==> config.mk <==
export PLATFORM = asap7
export DESIGN_NAME = meas_scheduler
export DESIGN_NICKNAME = d
export VERILOG_FILES = /design/src/rtl/meas_scheduler.sv
export SDC_FILE = /design/constraint.sdc
export NUM_CORES = 1
export LEC_CHECK = 0
export CAP_MARGIN = 5
export CORE_AREA = 1 1 13.2 13.4
export CORNER = BC
export DETAILED_ROUTE_END_ITERATION = 12
export DIE_AREA = 0 0 14.2 14.4
export DONT_BUFFER_PORTS = 1
export HOLD_SLACK_MARGIN = 12.0
export PLACE_DENSITY_LB_ADDON = 0.1
export SYNTH_ARGS = -nofsm -noshare
export SYNTH_HDL_FRONTEND = slang
export SYNTH_SLANG_ARGS = --single-unit
==> constraint.sdc <==
# times in ps, capacitances in fF
create_clock -name clk -period 240 [get_ports clk]
set_clock_uncertainty 10 [all_clocks]
set_input_delay 24 -clock clk [delete_from_list [all_inputs] [get_ports clk]]
set_output_delay 24 -clock clk [all_outputs]
set_load 3 [all_outputs]
==> src/rtl/meas_scheduler.sv <==
// rtl/meas_scheduler.sv - measurement round sequencer: clear, gate, settle, report, hold-off (optional SETTLE timeout: MEAS_SCHED_TIMEOUT_EN)
module meas_scheduler #(
    parameter int GATE_CYCLES    = 1_000_000,
    parameter int HOLDOFF_CYCLES = 10_000,
    parameter int TIMEOUT_CYCLES = 65_535,
    parameter int CNT_W          = 32
) (
    input  logic        clk,
    input  logic        rst_n,
    input  logic        enable,
    input  logic        single_shot,
    input  logic [1:0]  mode,
    output logic        meas_clear,
    output logic        gate,
    input  logic        meas_done,
    output logic        report_start,
    output logic [1:0]  report_mode,
    input  logic        report_busy,
    output logic        running,
    output logic [15:0] round_cnt,
    output logic        timeout_err
);

    typedef enum logic [2:0] {
        S_IDLE   = 3'd0,
        S_CLEAR  = 3'd1,
        S_GATE   = 3'd2,
        S_SETTLE = 3'd3,
        S_REQ    = 3'd4,
        S_WAIT   = 3'd5,
        S_HOLD   = 3'd6
    } state_t;

    // Counters run down to zero, so each phase loads its length minus one.
    localparam logic [CNT_W-1:0] CNT_ONE   = CNT_W'(1);
    localparam logic [CNT_W-1:0] GATE_LOAD = CNT_W'(GATE_CYCLES - 1);
    localparam logic [CNT_W-1:0] HOLD_LOAD = CNT_W'((HOLDOFF_CYCLES > 0) ? HOLDOFF_CYCLES - 1 : 0);

    // Reject illegal configurations at elaboration.
    if (GATE_CYCLES < 1 || HOLDOFF_CYCLES < 0 || TIMEOUT_CYCLES < 1) begin : g_bad_params
        $error("meas_scheduler: GATE_CYCLES and TIMEOUT_CYCLES must be >= 1, HOLDOFF_CYCLES >= 0");
    end

    state_t           state, state_nxt;
    logic [CNT_W-1:0] cnt, cnt_nxt;
    logic             armed, armed_nxt;       // REQ may drive report_start (reporter seen idle)
    logic             one_shot, one_shot_nxt; // round was started by single_shot alone
    logic [1:0]       mode_q, mode_nxt;
    logic [15:0]      round_q, round_nxt;
    logic             round_over;             // report finished or settle timed out
    logic             hold_done;              // hold-off finished, pick next round or idle

`ifdef MEAS_SCHED_TIMEOUT_EN
    localparam logic [CNT_W-1:0] TMO_LOAD = CNT_W'(TIMEOUT_CYCLES - 1);
    logic tmo_q, tmo_nxt;
`endif

    assign running     = (state != S_IDLE);
    assign report_mode = mode_q;
    assign round_cnt   = round_q;

    // Next-state, counter and output decode for the round sequence.
    always_comb begin
        state_nxt    = state;
        cnt_nxt      = cnt;
        armed_nxt    = armed;
        one_shot_nxt = one_shot;
        mode_nxt     = mode_q;
        round_nxt    = round_q;
        round_over   = 1'b0;
        hold_done    = 1'b0;
        meas_clear   = 1'b0;
        gate         = 1'b0;
        report_start = 1'b0;
`ifdef MEAS_SCHED_TIMEOUT_EN
        tmo_nxt      = tmo_q;
`endif
        case (state)
            S_IDLE: begin
                if (enable || single_shot) begin
                    state_nxt    = S_CLEAR;
                    mode_nxt     = mode;
                    one_shot_nxt = !enable;
                end
            end
            S_CLEAR: begin
                meas_clear = 1'b1;
                cnt_nxt    = GATE_LOAD;
                state_nxt  = S_GATE;
            end
            S_GATE: begin
                gate = 1'b1;
                if (cnt == '0) begin
                    state_nxt = S_SETTLE;
`ifdef MEAS_SCHED_TIMEOUT_EN
                    cnt_nxt   = TMO_LOAD;
`endif
                end else begin
                    cnt_nxt = cnt - CNT_ONE;
                end
            end
            S_SETTLE: begin
                if (meas_done) begin
                    state_nxt = S_REQ;
                    // A reporter still busy from elsewhere must go idle before we ask.
                    armed_nxt = !report_busy;
                end
`ifdef MEAS_SCHED_TIMEOUT_EN
                else if (cnt == '0) begin
                    tmo_nxt    = 1'b1;
                    round_over = 1'b1;
                end else begin
                    cnt_nxt = cnt - CNT_ONE;
                end
`endif
            end
            S_REQ: begin
                report_start = armed;
                if (armed) begin
                    if (report_busy) begin
                        state_nxt = S_WAIT;
                        armed_nxt = 1'b0;
                    end
                end else if (!report_busy) begin
                    armed_nxt = 1'b1;
                end
            end
            S_WAIT: begin
                if (!report_busy) begin
                    round_nxt  = round_q + 16'd1;
                    round_over = 1'b1;
                end
            end
            S_HOLD: begin
                if (cnt == '0) begin
                    hold_done = 1'b1;
                end else begin
                    cnt_nxt = cnt - CNT_ONE;
                end
            end
            default: begin
                state_nxt = S_IDLE;
            end
        endcase

        if (round_over) begin
            if (HOLDOFF_CYCLES > 0) begin
                state_nxt = S_HOLD;
                cnt_nxt   = HOLD_LOAD;
            end else begin
                hold_done = 1'b1;
            end
        end

        // Back-to-back rounds re-latch the requested mode; otherwise rest in IDLE.
        if (hold_done) begin
            if (enable && !one_shot) begin
                state_nxt = S_CLEAR;
                mode_nxt  = mode;
            end else begin
                state_nxt = S_IDLE;
            end
        end
    end

    // State, counter and latched round context.
    always_ff @(posedge clk or negedge rst_n) begin
        if (!rst_n) begin
            state    <= S_IDLE;
            cnt      <= '0;
            armed    <= 1'b0;
            one_shot <= 1'b0;
            mode_q   <= 2'b00;
            round_q  <= 16'd0;
        end else begin
            state    <= state_nxt;
            cnt      <= cnt_nxt;
            armed    <= armed_nxt;
            one_shot <= one_shot_nxt;
            mode_q   <= mode_nxt;
            round_q  <= round_nxt;
        end
    end

`ifdef MEAS_SCHED_TIMEOUT_EN
    // Sticky settle-timeout flag, cleared only by reset.
    always_ff @(posedge clk or negedge rst_n) begin
        if (!rst_n) begin
            tmo_q <= 1'b0;
        end else begin
            tmo_q <= tmo_nxt;
        end
    end

    assign timeout_err = tmo_q;
`else
    assign timeout_err = 1'b0;
`endif

endmodule

-- Word level (Yosys, flattened, before mapping)
Cells that the tools add are included.
- register bits: 55
- latch bits: 0
- RAM bits: 0
- memory bits (read-only): 0
- input port bits: 8
- output and inout bits: 23
- memories kept: 0
- add/sub/neg operators: 2
- multipliers: 0
- divide/modulo/power cells: 0
- $lt $le $gt $ge: 0
- eq/ne operators: 14
- shift operators: 0
- mux-type cells: 25
- bitwise gates (word level): 1
- reduce and logical (&&, ||, !) cells: 17
- operator list (kind ; number):
    two-way mux 32 bit ; 2
    one-hot mux 32 bit (2 select lines) ; 1
    logical NOT 32 bit ; 1
    subtractor 32 x 1 -> 32 bit, second input constant ; 1
    two-way mux 3 bit ; 7
    inequality test 4 bit, second input constant ; 5
    one-hot mux 3 bit (6 select lines) ; 1
    adder 16 x 1 -> 16 bit, second input constant ; 1
    == test 3 bit, second input constant ; 3
    two-way mux 1 bit ; 9
    two-way mux 2 bit ; 4
    AND reduction 2 bit ; 4
    == test 3 x 2 -> 1 bit, second input constant ; 2
    AND reduction 6 bit ; 1
    nonzero test 3 bit ; 2
    OR reduction 2 bit ; 2
    == test 3 x 1 -> 1 bit, second input constant ; 1
    logical NOT 1 bit ; 3
    logical NOT 3 bit ; 1
    inequality test 3 x 1 -> 1 bit, second input constant ; 1
    inequality test 3 bit, second input constant ; 1
    inequality test 2 bit, second input constant ; 1
    one-hot mux 1 bit (2 select lines) ; 1
    nonzero test 2 bit ; 1
    other kinds (3) ; 3

-- Longest topological paths before layout
Gate-level depths: netlist of the first run.
- word-level depth: 5
- gate-level depth with buffers: 8
- mapped depth without buffers: 6

-- Least setup slack after synthesis of the first run
OpenSTA, ideal clock, no wires.
- path kind: flip-flop to flip-flop
- start point: register cnt[26]
- end point: register cnt[4]
- setup time: 14.7 ps
- arrival: 210.4 ps
- required time: 215.3 ps
- path slack: 4.9 ps
- stages on the path, launching flop included: 8
- period minus slack after synthesis: 235.1 ps
- cells stage by stage: DFFASRHQNx1 > AND4x1 > BUFx2 > AND4x1 > AO21x2 > BUFx3 > AO22x1 > OA21x2
- word-level cells in the longest chain between the ends: 3
- RTL lines (element ; line ; source):
    from (decl) ; 45 ; logic [CNT_W-1:0] cnt, cnt_nxt;
    from (signal assigned) ; 177 ; cnt <= cnt_nxt;
    logical NOT 32 bit ; 93, 135 ;
    inequality test 3 bit (no source line) ; - ;
    AND reduction 2 bit (no source line) ; - ;
Every way passes these cells.
A chain may end at the register's enable or synchronous reset.

-- Worst setup path in the final report of the first run
- start point: register cnt[7]
- end point: register cnt[2]
Same word-level chain as after synthesis.

==> reports/summary.txt, run 1 <==
Slew HR -> 0.393
Detailed Place HPWL -> 716 um
DIE AREA -> 204 um^2
Final hold viol count -> 0
Most frequent cell after synthesis -> DFFASRHQNx1
H-tree depth -> 2
Critical Path Start -> cnt[7]
Startpoint types -> flop
Min setup slack post-route -> 6.63 ps
Syn_area_per_cell -> 0.144 um^2
Final min period -> 233 ps
Port Buffers -> 0
CTS Buffer Depth -> 2
Sequential share of the synthesized area -> 0.421
Post-layout util -> 0.402
Via count -> 3598
Synthesized instance count -> 345
Fmax -> 4290 MHz
Clock Pin Slew Worst Setup and Hold Paths -> 24 ps
Final period util -> 0.972
Setup CP Type -> reg -> reg
Routed WL -> 1010 um
Crit Path Max Fanout -> 22
Vias in the first global route -> 3339
First-pass GRT wire length -> 1640 um
Io pins -> 31
Largest net degree at the start of global routing -> 56
Worst min-delay path class -> in -> async
Pwr Density -> 24800 nW/um^2
Reg-to-Reg Start -> cnt[7]
DP Worst Slack -> 7.80 ps
DIE HEIGHT -> 14.4 um
Clock latency on the worst-skew pair -> 46 ps
Crit-path most repeated cell -> AND5x2
Status -> finished clean
Root Driver -> BUFx4
N_diodes -> 0
TritonRoute pass-1 iters -> 3
Compound-Gate Fraction of Synth Area -> 0.190
Area fraction in and, or, nand and nor cells after synthesis -> 0.257
CP cell instances -> AND5x2 > AND5x2 > AO21x2 > BUFx6f > OR3x1 > AO21x1
Crit path buf inv count -> 1
Synth cell types -> 38
Layout Cell Area excl Fill -> 59.4 um^2
Die width -> 14.2 um
Ranking of synthesized cells by area -> DFFASRHQNx1 42%, XNOR2x2 4.9%, INVx1 3.7%
Core area -> 148 um^2
Routed Antenna Nets -> 0
Cell at the slowest stage of the critical path -> DFFASRHQNx1
Share of layout cells above drive strength 1 -> 0.327
DP Area -> 56.4 um^2
Synth warn -> 1
Clock Sink Count -> 55
Area leader, netlist -> DFFASRHQNx1
End point of the critical path -> cnt[2]
Total Nets Final -> 462
Largest family of logic cells by synthesized area -> simple AND/OR/NAND/NOR gates
Delay of the slowest critical-path stage -> 54 ps
Layout area overhead -> 19.9%
Setup_tns -> 0 ps
Area share of the largest cell type after synthesis -> 0.421
CTS tree -> built
Top Family by Delay on Critical Path -> simple AND/OR/NAND/NOR gates
Worst EP arrival -> 256 ps
Crit Reg-Reg Endpoint -> cnt[2]
DRC viols -> 0
FFs w/ async S/R, synth -> 1.00
Leakage Power -> 32.0 nW
Number of buffers created by CTS -> 5
Via density -> 6.60
Commonest cells post-synth -> 55 x DFFASRHQNx1, 42 x INVx1, 21 x OR3x1
Crit path depth -> 6
Required time of the worst setup path -> 263 ps
Post-Syn Area -> 49.5 um^2
R2R cell count -> 6
Max VDD drop -> 6.18 mV
Worst Tran Pin Value -> 194 ps
Starting Density -> 0.336
Drt wl/cell -> 1.85 um
Worst Setup End Kind -> flop
R2R setup slack -> 7 ps
Number of synthesized register bits -> 55
XOR/XNOR Fraction of Synth Area -> 0.0624
Row Count -> 45
Final setup violation count -> 0
DR iter-0 viols -> 61
Slew Limit Fails -> 0
Adder-cell share of the synthesized area -> 0
Max Cap Viol -> 0
GRT Overall Usage -> 0.0626
Total congestion overflow -> 0
Routability cong. -> 0.513
Ys flop type -> DFFASRHQNx1
Unrepaired setup endpoints after global routing -> false
Total power -> 1.47 mW
==> per-layer routing <==
metal | GRT usage | part of all wire | routed length (um)
M2 | 0.147 | 0.42 | 420
M3 | 0.124 | 0.50 | 501
M4 | 0.0190 | 0.062 | 62
M5 | 0.0154 | 0.024 | 24
M6 | 0 | 0 | 0
M7 | 0 | 0 | 0
==> through the flow <==
step / instances / hold WS, ps
6_report: 545 / 7.31
5_1_grt: 545 / 14.7
4_1_cts: 539 / 14.0
3_5_place_dp: 508 / -1.75
3_3_place_gp: 508 / -1.84
2_1_floorplan: 399 / -2.90
==> cell usage in the layout, fill, tap and decap left out, drive strengths merged, types with 6 or more instances in the layout <==
cell type / count
OR2: 6
TIEHI: 55
AND2: 14
XNOR2: 18
OAI21: 11
INV: 44
NAND2: 15
AND4: 15
OA211: 11
BUF: 72
NAND3: 7
OA21: 16
AND3: 18
OR3: 21
AO21: 17
AND5: 9
NOR2: 9
OR4: 9
DFFASRHQN: 55
AOI21: 12
==> how the worst min path moves through the flow <==
stage	to	slack, ps	start
6_report	round_cnt[13]	7	rst_n
5_1_grt	report_mode[1]	15	single_shot
4_1_cts	report_mode[1]	14	single_shot
3_5_place_dp	round_cnt[11]	-2	rst_n
3_3_place_gp	round_cnt[12]	-2	rst_n
2_1_floorplan	armed	-3	rst_n
==> report_power, final <==
part | switching (mW) | leakage, nW | internal, mW
logic | 0.440 | 25.2 | 0.365
registers | 0.0780 | 6.25 | 0.408
clock network | 0.119 | 0.571 | 0.0622
total | 0.636 | 32.0 | 0.835
==> layout make-up <==
class                           count  area, um^2
Inverter                           42        1.85
Clock inverter                      2       0.190
Tap cell                           90        2.62
Multi-Input combinational cell    228        25.3
Timing Repair Buffer               66        5.55
Clock buffer                        6       0.583
Tie cell                           56        2.45
Fill cell                         771        88.2
Sequential cell                    55        20.8
==> cells by family (layout without fill, tap and decap cells) <==
logic type,after synthesis,after routing
AO/OA/AOI/OAI,82,82
XOR/XNOR,19,19
buffers and inverters,60,116
flip-flops,55,55
other,2,56
AND/OR/NAND/NOR,127,127
==> repair_timing <==
action | 4_1_cts | 5_1_grt
hold buffers | 23 | 0
endpoints found under the hold margin | 71 | 0
setup buffers | 0 | 6
resized for setup | 0 | 5
endpoints found under the setup margin | 0 | 9
==> sequential cells by signal, indices dropped and copies added (netlist names) <==
register	cells
round_cnt	16
cnt	32
report_mode	2
armed	1
state	3
one_shot	1
No activity file was read; power rests on OpenSTA's default activity.
==> inputs of run 2 (changes only) <==
Settings changed: CORE_AREA 1 1 13.2 13.4 to 1.2 1.2 13.4 13.6, DIE_AREA 0 0 14.2 14.4 to 0 0 14.6 14.8.
==> run 2 against run 1 <==
Effect of this change: worst hold slack gained 3.8 ps; setup slack lost 0.37 ps; maximum frequency shrank 0.16%; largest cell class unchanged; first-iteration DRC count is the same; largest power group unchanged; non-clock buffer count grew 1; critical path depth is the same.
==> reports/summary.txt, run 2 (same netlist as run 1, synthesis figures left out) <==
Slew Limit Fails -> 0 (unchanged)
DP Worst Slack -> 7.36 ps (-0.445 ps)
Required time of the worst setup path -> 272 ps (+9 ps)
Most frequent cells in the layout -> 55 x DFFASRHQNx1, 55 x TIEHIx1, 41 x BUFx3, 40 x INVx1, 23 x BUFx2
Total power -> 1.50 mW (+1.7%)
R2R setup slack -> 6 ps (about the same)
Worst Tran Pin Value -> 190 ps (-3.85 ps)
Max Cap Viol -> 0 (unchanged)
Worst Setup End Kind -> flop
DR WL M4 -> 56 um (-9.7%)
Layout Cells excl Fill -> 546 (+0.18%)
M3 routed WL -> 504 um (+0.60%)
Worst min-delay path class -> in -> async
Final setup violation count -> 0 (unchanged)
First-pass GRT wire length -> 1670 um (+1.5%)
Crit Reg-Reg Endpoint -> cnt[16]
Fmax -> 4280 MHz (-0.16%)
Routed Antenna Nets -> 0 (unchanged)
Via count -> 3595 (-0.083%)
Setup CP Type -> reg -> reg
Pwr Density -> 25100 nW/um^2 (+1.2%)
Row Count -> 45 (unchanged)
Cell at the slowest stage of the critical path -> OR5x1
DP Area -> 56.6 um^2 (+0.41%)
Slew HR -> 0.405 (+0.0120)
N_diodes -> 0 (unchanged)
Crit path buf inv count -> 1 (unchanged)
Unrepaired setup endpoints after global routing -> false
Die width -> 14.6 um (+2.8%)
Worst EP arrival -> 266 ps (+10 ps)
Port Buffers -> 0 (unchanged)
Core area -> 148 um^2 (unchanged)
R2R cell count -> 6 (unchanged)
Routed WL -> 1020 um (+1.3%)
Final period util -> 0.974 (+0.00155)
Largest net degree at the start of global routing -> 56 (unchanged)
Max reg flops -> 32 (unchanged)
Routability cong. -> 0.528 (+2.8%)
Clock Pin Slew Worst Setup and Hold Paths -> 23 ps (about the same)
Reg-to-Reg Start -> cnt[1]
Crit Path Max Fanout -> 8 (-64%)
Detailed Place HPWL -> 723 um (+0.94%)
WL M2 -> 433 um (+3.1%)
Max VDD drop -> 6.37 mV (+3.1%)
Starting Density -> 0.336 (unchanged)
Clock Sink Count -> 55 (unchanged)
Clock latency on the worst-skew pair -> 47 ps (about the same)
Startpoint types -> flop
Layout Cell Area excl Fill -> 59.7 um^2 (+0.49%)
Top reg by flops -> cnt
CP cell instances -> AND4x1 > BUFx6f > NAND3x1 > OR5x1 > OA211x2 > OA211x2
Share of layout cells above drive strength 1 -> 0.325 (-0.00291)
TritonRoute pass-1 iters -> 4 (+1)
DIE HEIGHT -> 14.8 um (+2.8%)
Crit-path most repeated cell -> OA211x2
Root Driver -> BUFx4
Drt wl/cell -> 1.87 um (+1.1%)
Vias in the first global route -> 3338 (-0.030%)
Leakage Power -> 32.3 nW (+0.99%)
Hold slack -> 11.1 ps (+3.83 ps)
Total Nets Final -> 463 (+0.22%)
Min setup slack post-route -> 6.26 ps (-0.372 ps)
Total congestion overflow -> 0 (unchanged)
Layout area overhead -> 20.5%
Cell count after placement -> 510 (+0.39%)
DR iter-0 viols -> 61 (unchanged)
Final min period -> 234 ps (+0.372 ps)
GRT Overall Usage -> 0.0608 (-0.00183)
CTS tree -> built
Setup_tns -> 0 ps (unchanged)
Io pins -> 31 (unchanged)
Final hold viol count -> 0 (unchanged)
CTS Buffer Depth -> 2 (unchanged)
Post-layout util -> 0.404 (+0.00198)
Number of buffers created by CTS -> 5 (unchanged)
DRC viols -> 0 (unchanged)
H-tree depth -> 2 (unchanged)
Via density -> 6.58 (-0.27%)
Status -> finished clean
DIE AREA -> 216 um^2 (+5.7%)
Delay of the slowest critical-path stage -> 47 ps (-7 ps)
Top Family by Delay on Critical Path -> simple AND/OR/NAND/NOR gates
[run 2: changes by cell type in the layout (fill, tap and decap cells not counted)]
cell / before / now
AND4x1: 13 / 15
AND4x2: 2 / 0
BUFx12: 0 / 1
BUFx2: 24 / 23
BUFx6f: 2 / 3
INVx1: 41 / 40
INVx2: 1 / 2
INVx4: 1 / 0
INVx5: 1 / 2
OR5x1: 1 / 2
OR5x2: 3 / 2
[run 2: how the worst max path moves through the flow]
stage / from / end / cells after the start
global route: cnt[1] / cnt[16] / 6
detailed placement: state[0] / round_cnt[13] / 5
global placement: cnt[6] / cnt[23] / 6
finish: cnt[1] / cnt[16] / 6
floorplan: cnt[26] / cnt[4] / 7
CTS: state[2] / meas_clear / 4
[run 2: cell type report]
class | count | area [um^2]
timing repair buffer | 67 | 5.70
inverter | 42 | 1.87
sequential | 55 | 20.8
multi-input combinational | 228 | 25.3
tie | 56 | 2.45
clock inverter | 2 | 0.204
clock buffer | 6 | 0.744
fill | 762 | 87.9
tap | 90 | 2.62
[run 2: metal layers]
metal / up-vias / part of all wire / global-route usage
M7: - / 0 / 0
M6: 0 / 0 / 0
M5: 0 / 0.024 / 0.0156
M4: 24 / 0.055 / 0.0169
M3: 116 / 0.49 / 0.124
M2: 2082 / 0.42 / 0.138
M1: 1373 / - / -
[run 2: power by group]
group	total [mW]	switching (mW)	internal [mW]
logic	0.802	0.438	0.364
registers	0.487	0.0794	0.408
clock network	0.208	0.122	0.0858
total	1.50	0.640	0.857
[run 2: worst register-to-register path, delay by kind of cell (launching register included)]
kind | cells | stage delay [ps]
compound gates | 2 | 60
flops | 1 | 46
buf+inv | 1 | 21
simple gates | 3 | 94
[run 2: timing repair]
item / CTS / global route
setup endpoints to repair: 0 / 3
hold endpoints to repair: 71 / 0
resized for setup: 0 / 3
setup buffers: 0 / 5
hold buffers: 23 / 0
==> inputs of run 3 (changes only) <==
Settings changed: CTS_BUF_LIST set to BUFx4_ASAP7_75t_R BUFx8_ASAP7_75t_R.
==> run 3 against run 2 <==
Effect of this change: flip-flop and latch count unchanged; final cell count unchanged; sequential power about the same; critical path depth unchanged; sequential share of layout area up 0.10 points; power down 1.8%; global-route usage about the same; combinational power about the same; largest cell class unchanged.
==> reports/summary.txt, run 3 (same netlist as run 1, synthesis figures left out) <==
Worst EP arrival -> 257 ps (-9 ps)
Routability cong. -> 0.528 (unchanged)
Crit path buf inv count -> 1 (unchanged)
Routed Antenna Nets -> 0 (unchanged)
Top Family by Delay on Critical Path -> simple AND/OR/NAND/NOR gates
Drt wl/cell -> 1.87 um (-0.20%)
Setup CP Type -> reg -> reg
GRT Overall Usage -> 0.0606 (-0.000164)
Crit Path Max Fanout -> 7 (-1)
Final hold viol count -> 0 (unchanged)
Setup_tns -> 0 ps (unchanged)
Unrepaired setup endpoints after global routing -> false
Clock latency on the worst-skew pair -> 47 ps (about the same)
Startpoint types -> flop
Max Cap Viol -> 0 (unchanged)
Via count -> 3587 (-0.22%)
H-tree depth -> 2 (unchanged)
Root Driver -> BUFx4
Top reg by flops -> cnt
Via density -> 6.57 (-0.22%)
Detailed Place HPWL -> 723 um (unchanged)
Starting Density -> 0.336 (unchanged)
Slew HR -> 0.406 (+0.000586)
Required time of the worst setup path -> 264 ps (-8 ps)
Worst Tran Pin Value -> 190 ps (-0.188 ps)
DRC viols -> 0 (unchanged)
Total power -> 1.47 mW (-1.8%)
Final min period -> 233 ps (-0.837 ps)
R2R setup slack -> 7 ps (about the same)
N_diodes -> 0 (unchanged)
Fmax -> 4290 MHz (+0.36%)
First-pass GRT wire length -> 1660 um (-0.18%)
M3 routed WL -> 505 um (+0.20%)
DP Area -> 56.6 um^2 (unchanged)
DIE AREA -> 216 um^2 (unchanged)
Io pins -> 31 (unchanged)
Share of layout cells above drive strength 1 -> 0.325 (unchanged)
CTS tree -> built
Final setup violation count -> 0 (unchanged)
TritonRoute pass-1 iters -> 4 (unchanged)
Vias in the first global route -> 3336 (-0.060%)
Number of buffers created by CTS -> 5 (unchanged)
Max VDD drop -> 5.44 mV (-15%)
Total Nets Final -> 463 (unchanged)
Clock Pin Slew Worst Setup and Hold Paths -> 23 ps (about the same)
CTS Buffer Depth -> 2 (unchanged)
Crit-path most repeated cell -> AND5x2
Largest net degree at the start of global routing -> 56 (unchanged)
Slew Limit Fails -> 0 (unchanged)
WL M2 -> 433 um (unchanged)
Final period util -> 0.970 (-0.00349)
Leakage Power -> 32.1 nW (-0.61%)
Row Count -> 45 (unchanged)
Clock Sink Count -> 55 (unchanged)
DR iter-0 viols -> 55 (-9.8%)
Status -> finished clean
Core area -> 148 um^2 (unchanged)
Port Buffers -> 0 (unchanged)
Layout Cell Area excl Fill -> 59.5 um^2 (-0.29%)
DIE HEIGHT -> 14.8 um (unchanged)
Layout area overhead -> 20.2%
Total congestion overflow -> 0 (unchanged)
Delay of the slowest critical-path stage -> 54 ps (+6 ps)
Routed WL -> 1020 um (-0.20%)
Cell at the slowest stage of the critical path -> DFFASRHQNx1
Worst min-delay path class -> in -> async
Pwr Density -> 24700 nW/um^2 (-1.5%)
CP cell instances -> AND5x2 > AND5x2 > AOI21x1 > BUFx3 > NAND3x1 > AO21x1
Die width -> 14.6 um (unchanged)
Max reg flops -> 32 (unchanged)
Most frequent cells in the layout -> 55 x DFFASRHQNx1, 55 x TIEHIx1, 41 x BUFx3, 40 x INVx1, 23 x BUFx2
DR WL M4 -> 54 um (-3.6%)
Worst Setup End Kind -> flop
==> run 3: changes by cell type in the layout (fill, tap and decap cells not counted) <==
cell,change
BUFx12,-1
INVx2,+1
==> run 3: area by class of cell <==
| type | instances | area [um^2] |
|---|---|---|
| Fill cell | 761 | 88.1 |
| Tie cell | 56 | 2.45 |
| Sequential cell | 55 | 20.8 |
| Tap cell | 90 | 2.62 |
| Clock inverter | 3 | 0.262 |
| Inverter | 42 | 1.87 |
| Timing Repair Buffer | 67 | 5.70 |
| Clock buffer | 5 | 0.510 |
| Multi-Input combinational cell | 228 | 25.3 |
==> run 3: power breakdown <==
group	switching [mW]	leakage, nW	internal, mW
Combinational	0.438	25.3	0.364
Sequential	0.0790	6.25	0.408
Clock	0.122	0.576	0.0592
==> run 3: final timing paths <==
| path | start | end | cells after the start |
|---|---|---|---|
| max in group asynchronous | rst_n | cnt[13] | 2 |
| min | rst_n | round_cnt[12] | 2 |
| max reg2reg | cnt[14] | cnt[23] | 6 |
| min in group clk | enable | report_mode[1] | 4 |
| max | cnt[14] | cnt[23] | 6 |
| min reg2reg | cnt[31] | cnt[31] | 1 |
==> run 3: what timing repair did <==
item,CTS,global route
setup buffers,0,5
hold buffers,23,0
endpoints found under the hold margin,71,0
setup endpoints to repair,0,3
gates resized for setup,0,3
==> run 3: through the flow <==
stage,hold WS (ps),worst slack [ps],utilization,instances
floorplan,-2.90,4.91,-,399
global placement,-1.72,8.19,0.383,510
detailed placement,-1.54,7.36,0.383,510
CTS,14.1,1.77,0.400,541
global route,13.6,0.323,0.403,546
finish,11.2,7.10,0.403,546
==> run 3: routing by layer <==
layer  GRT usage  part of all wire
M7             0                 0
M6             0                 0
M5        0.0144             0.024
M4        0.0169             0.053
M3         0.125              0.50
M2         0.138              0.42
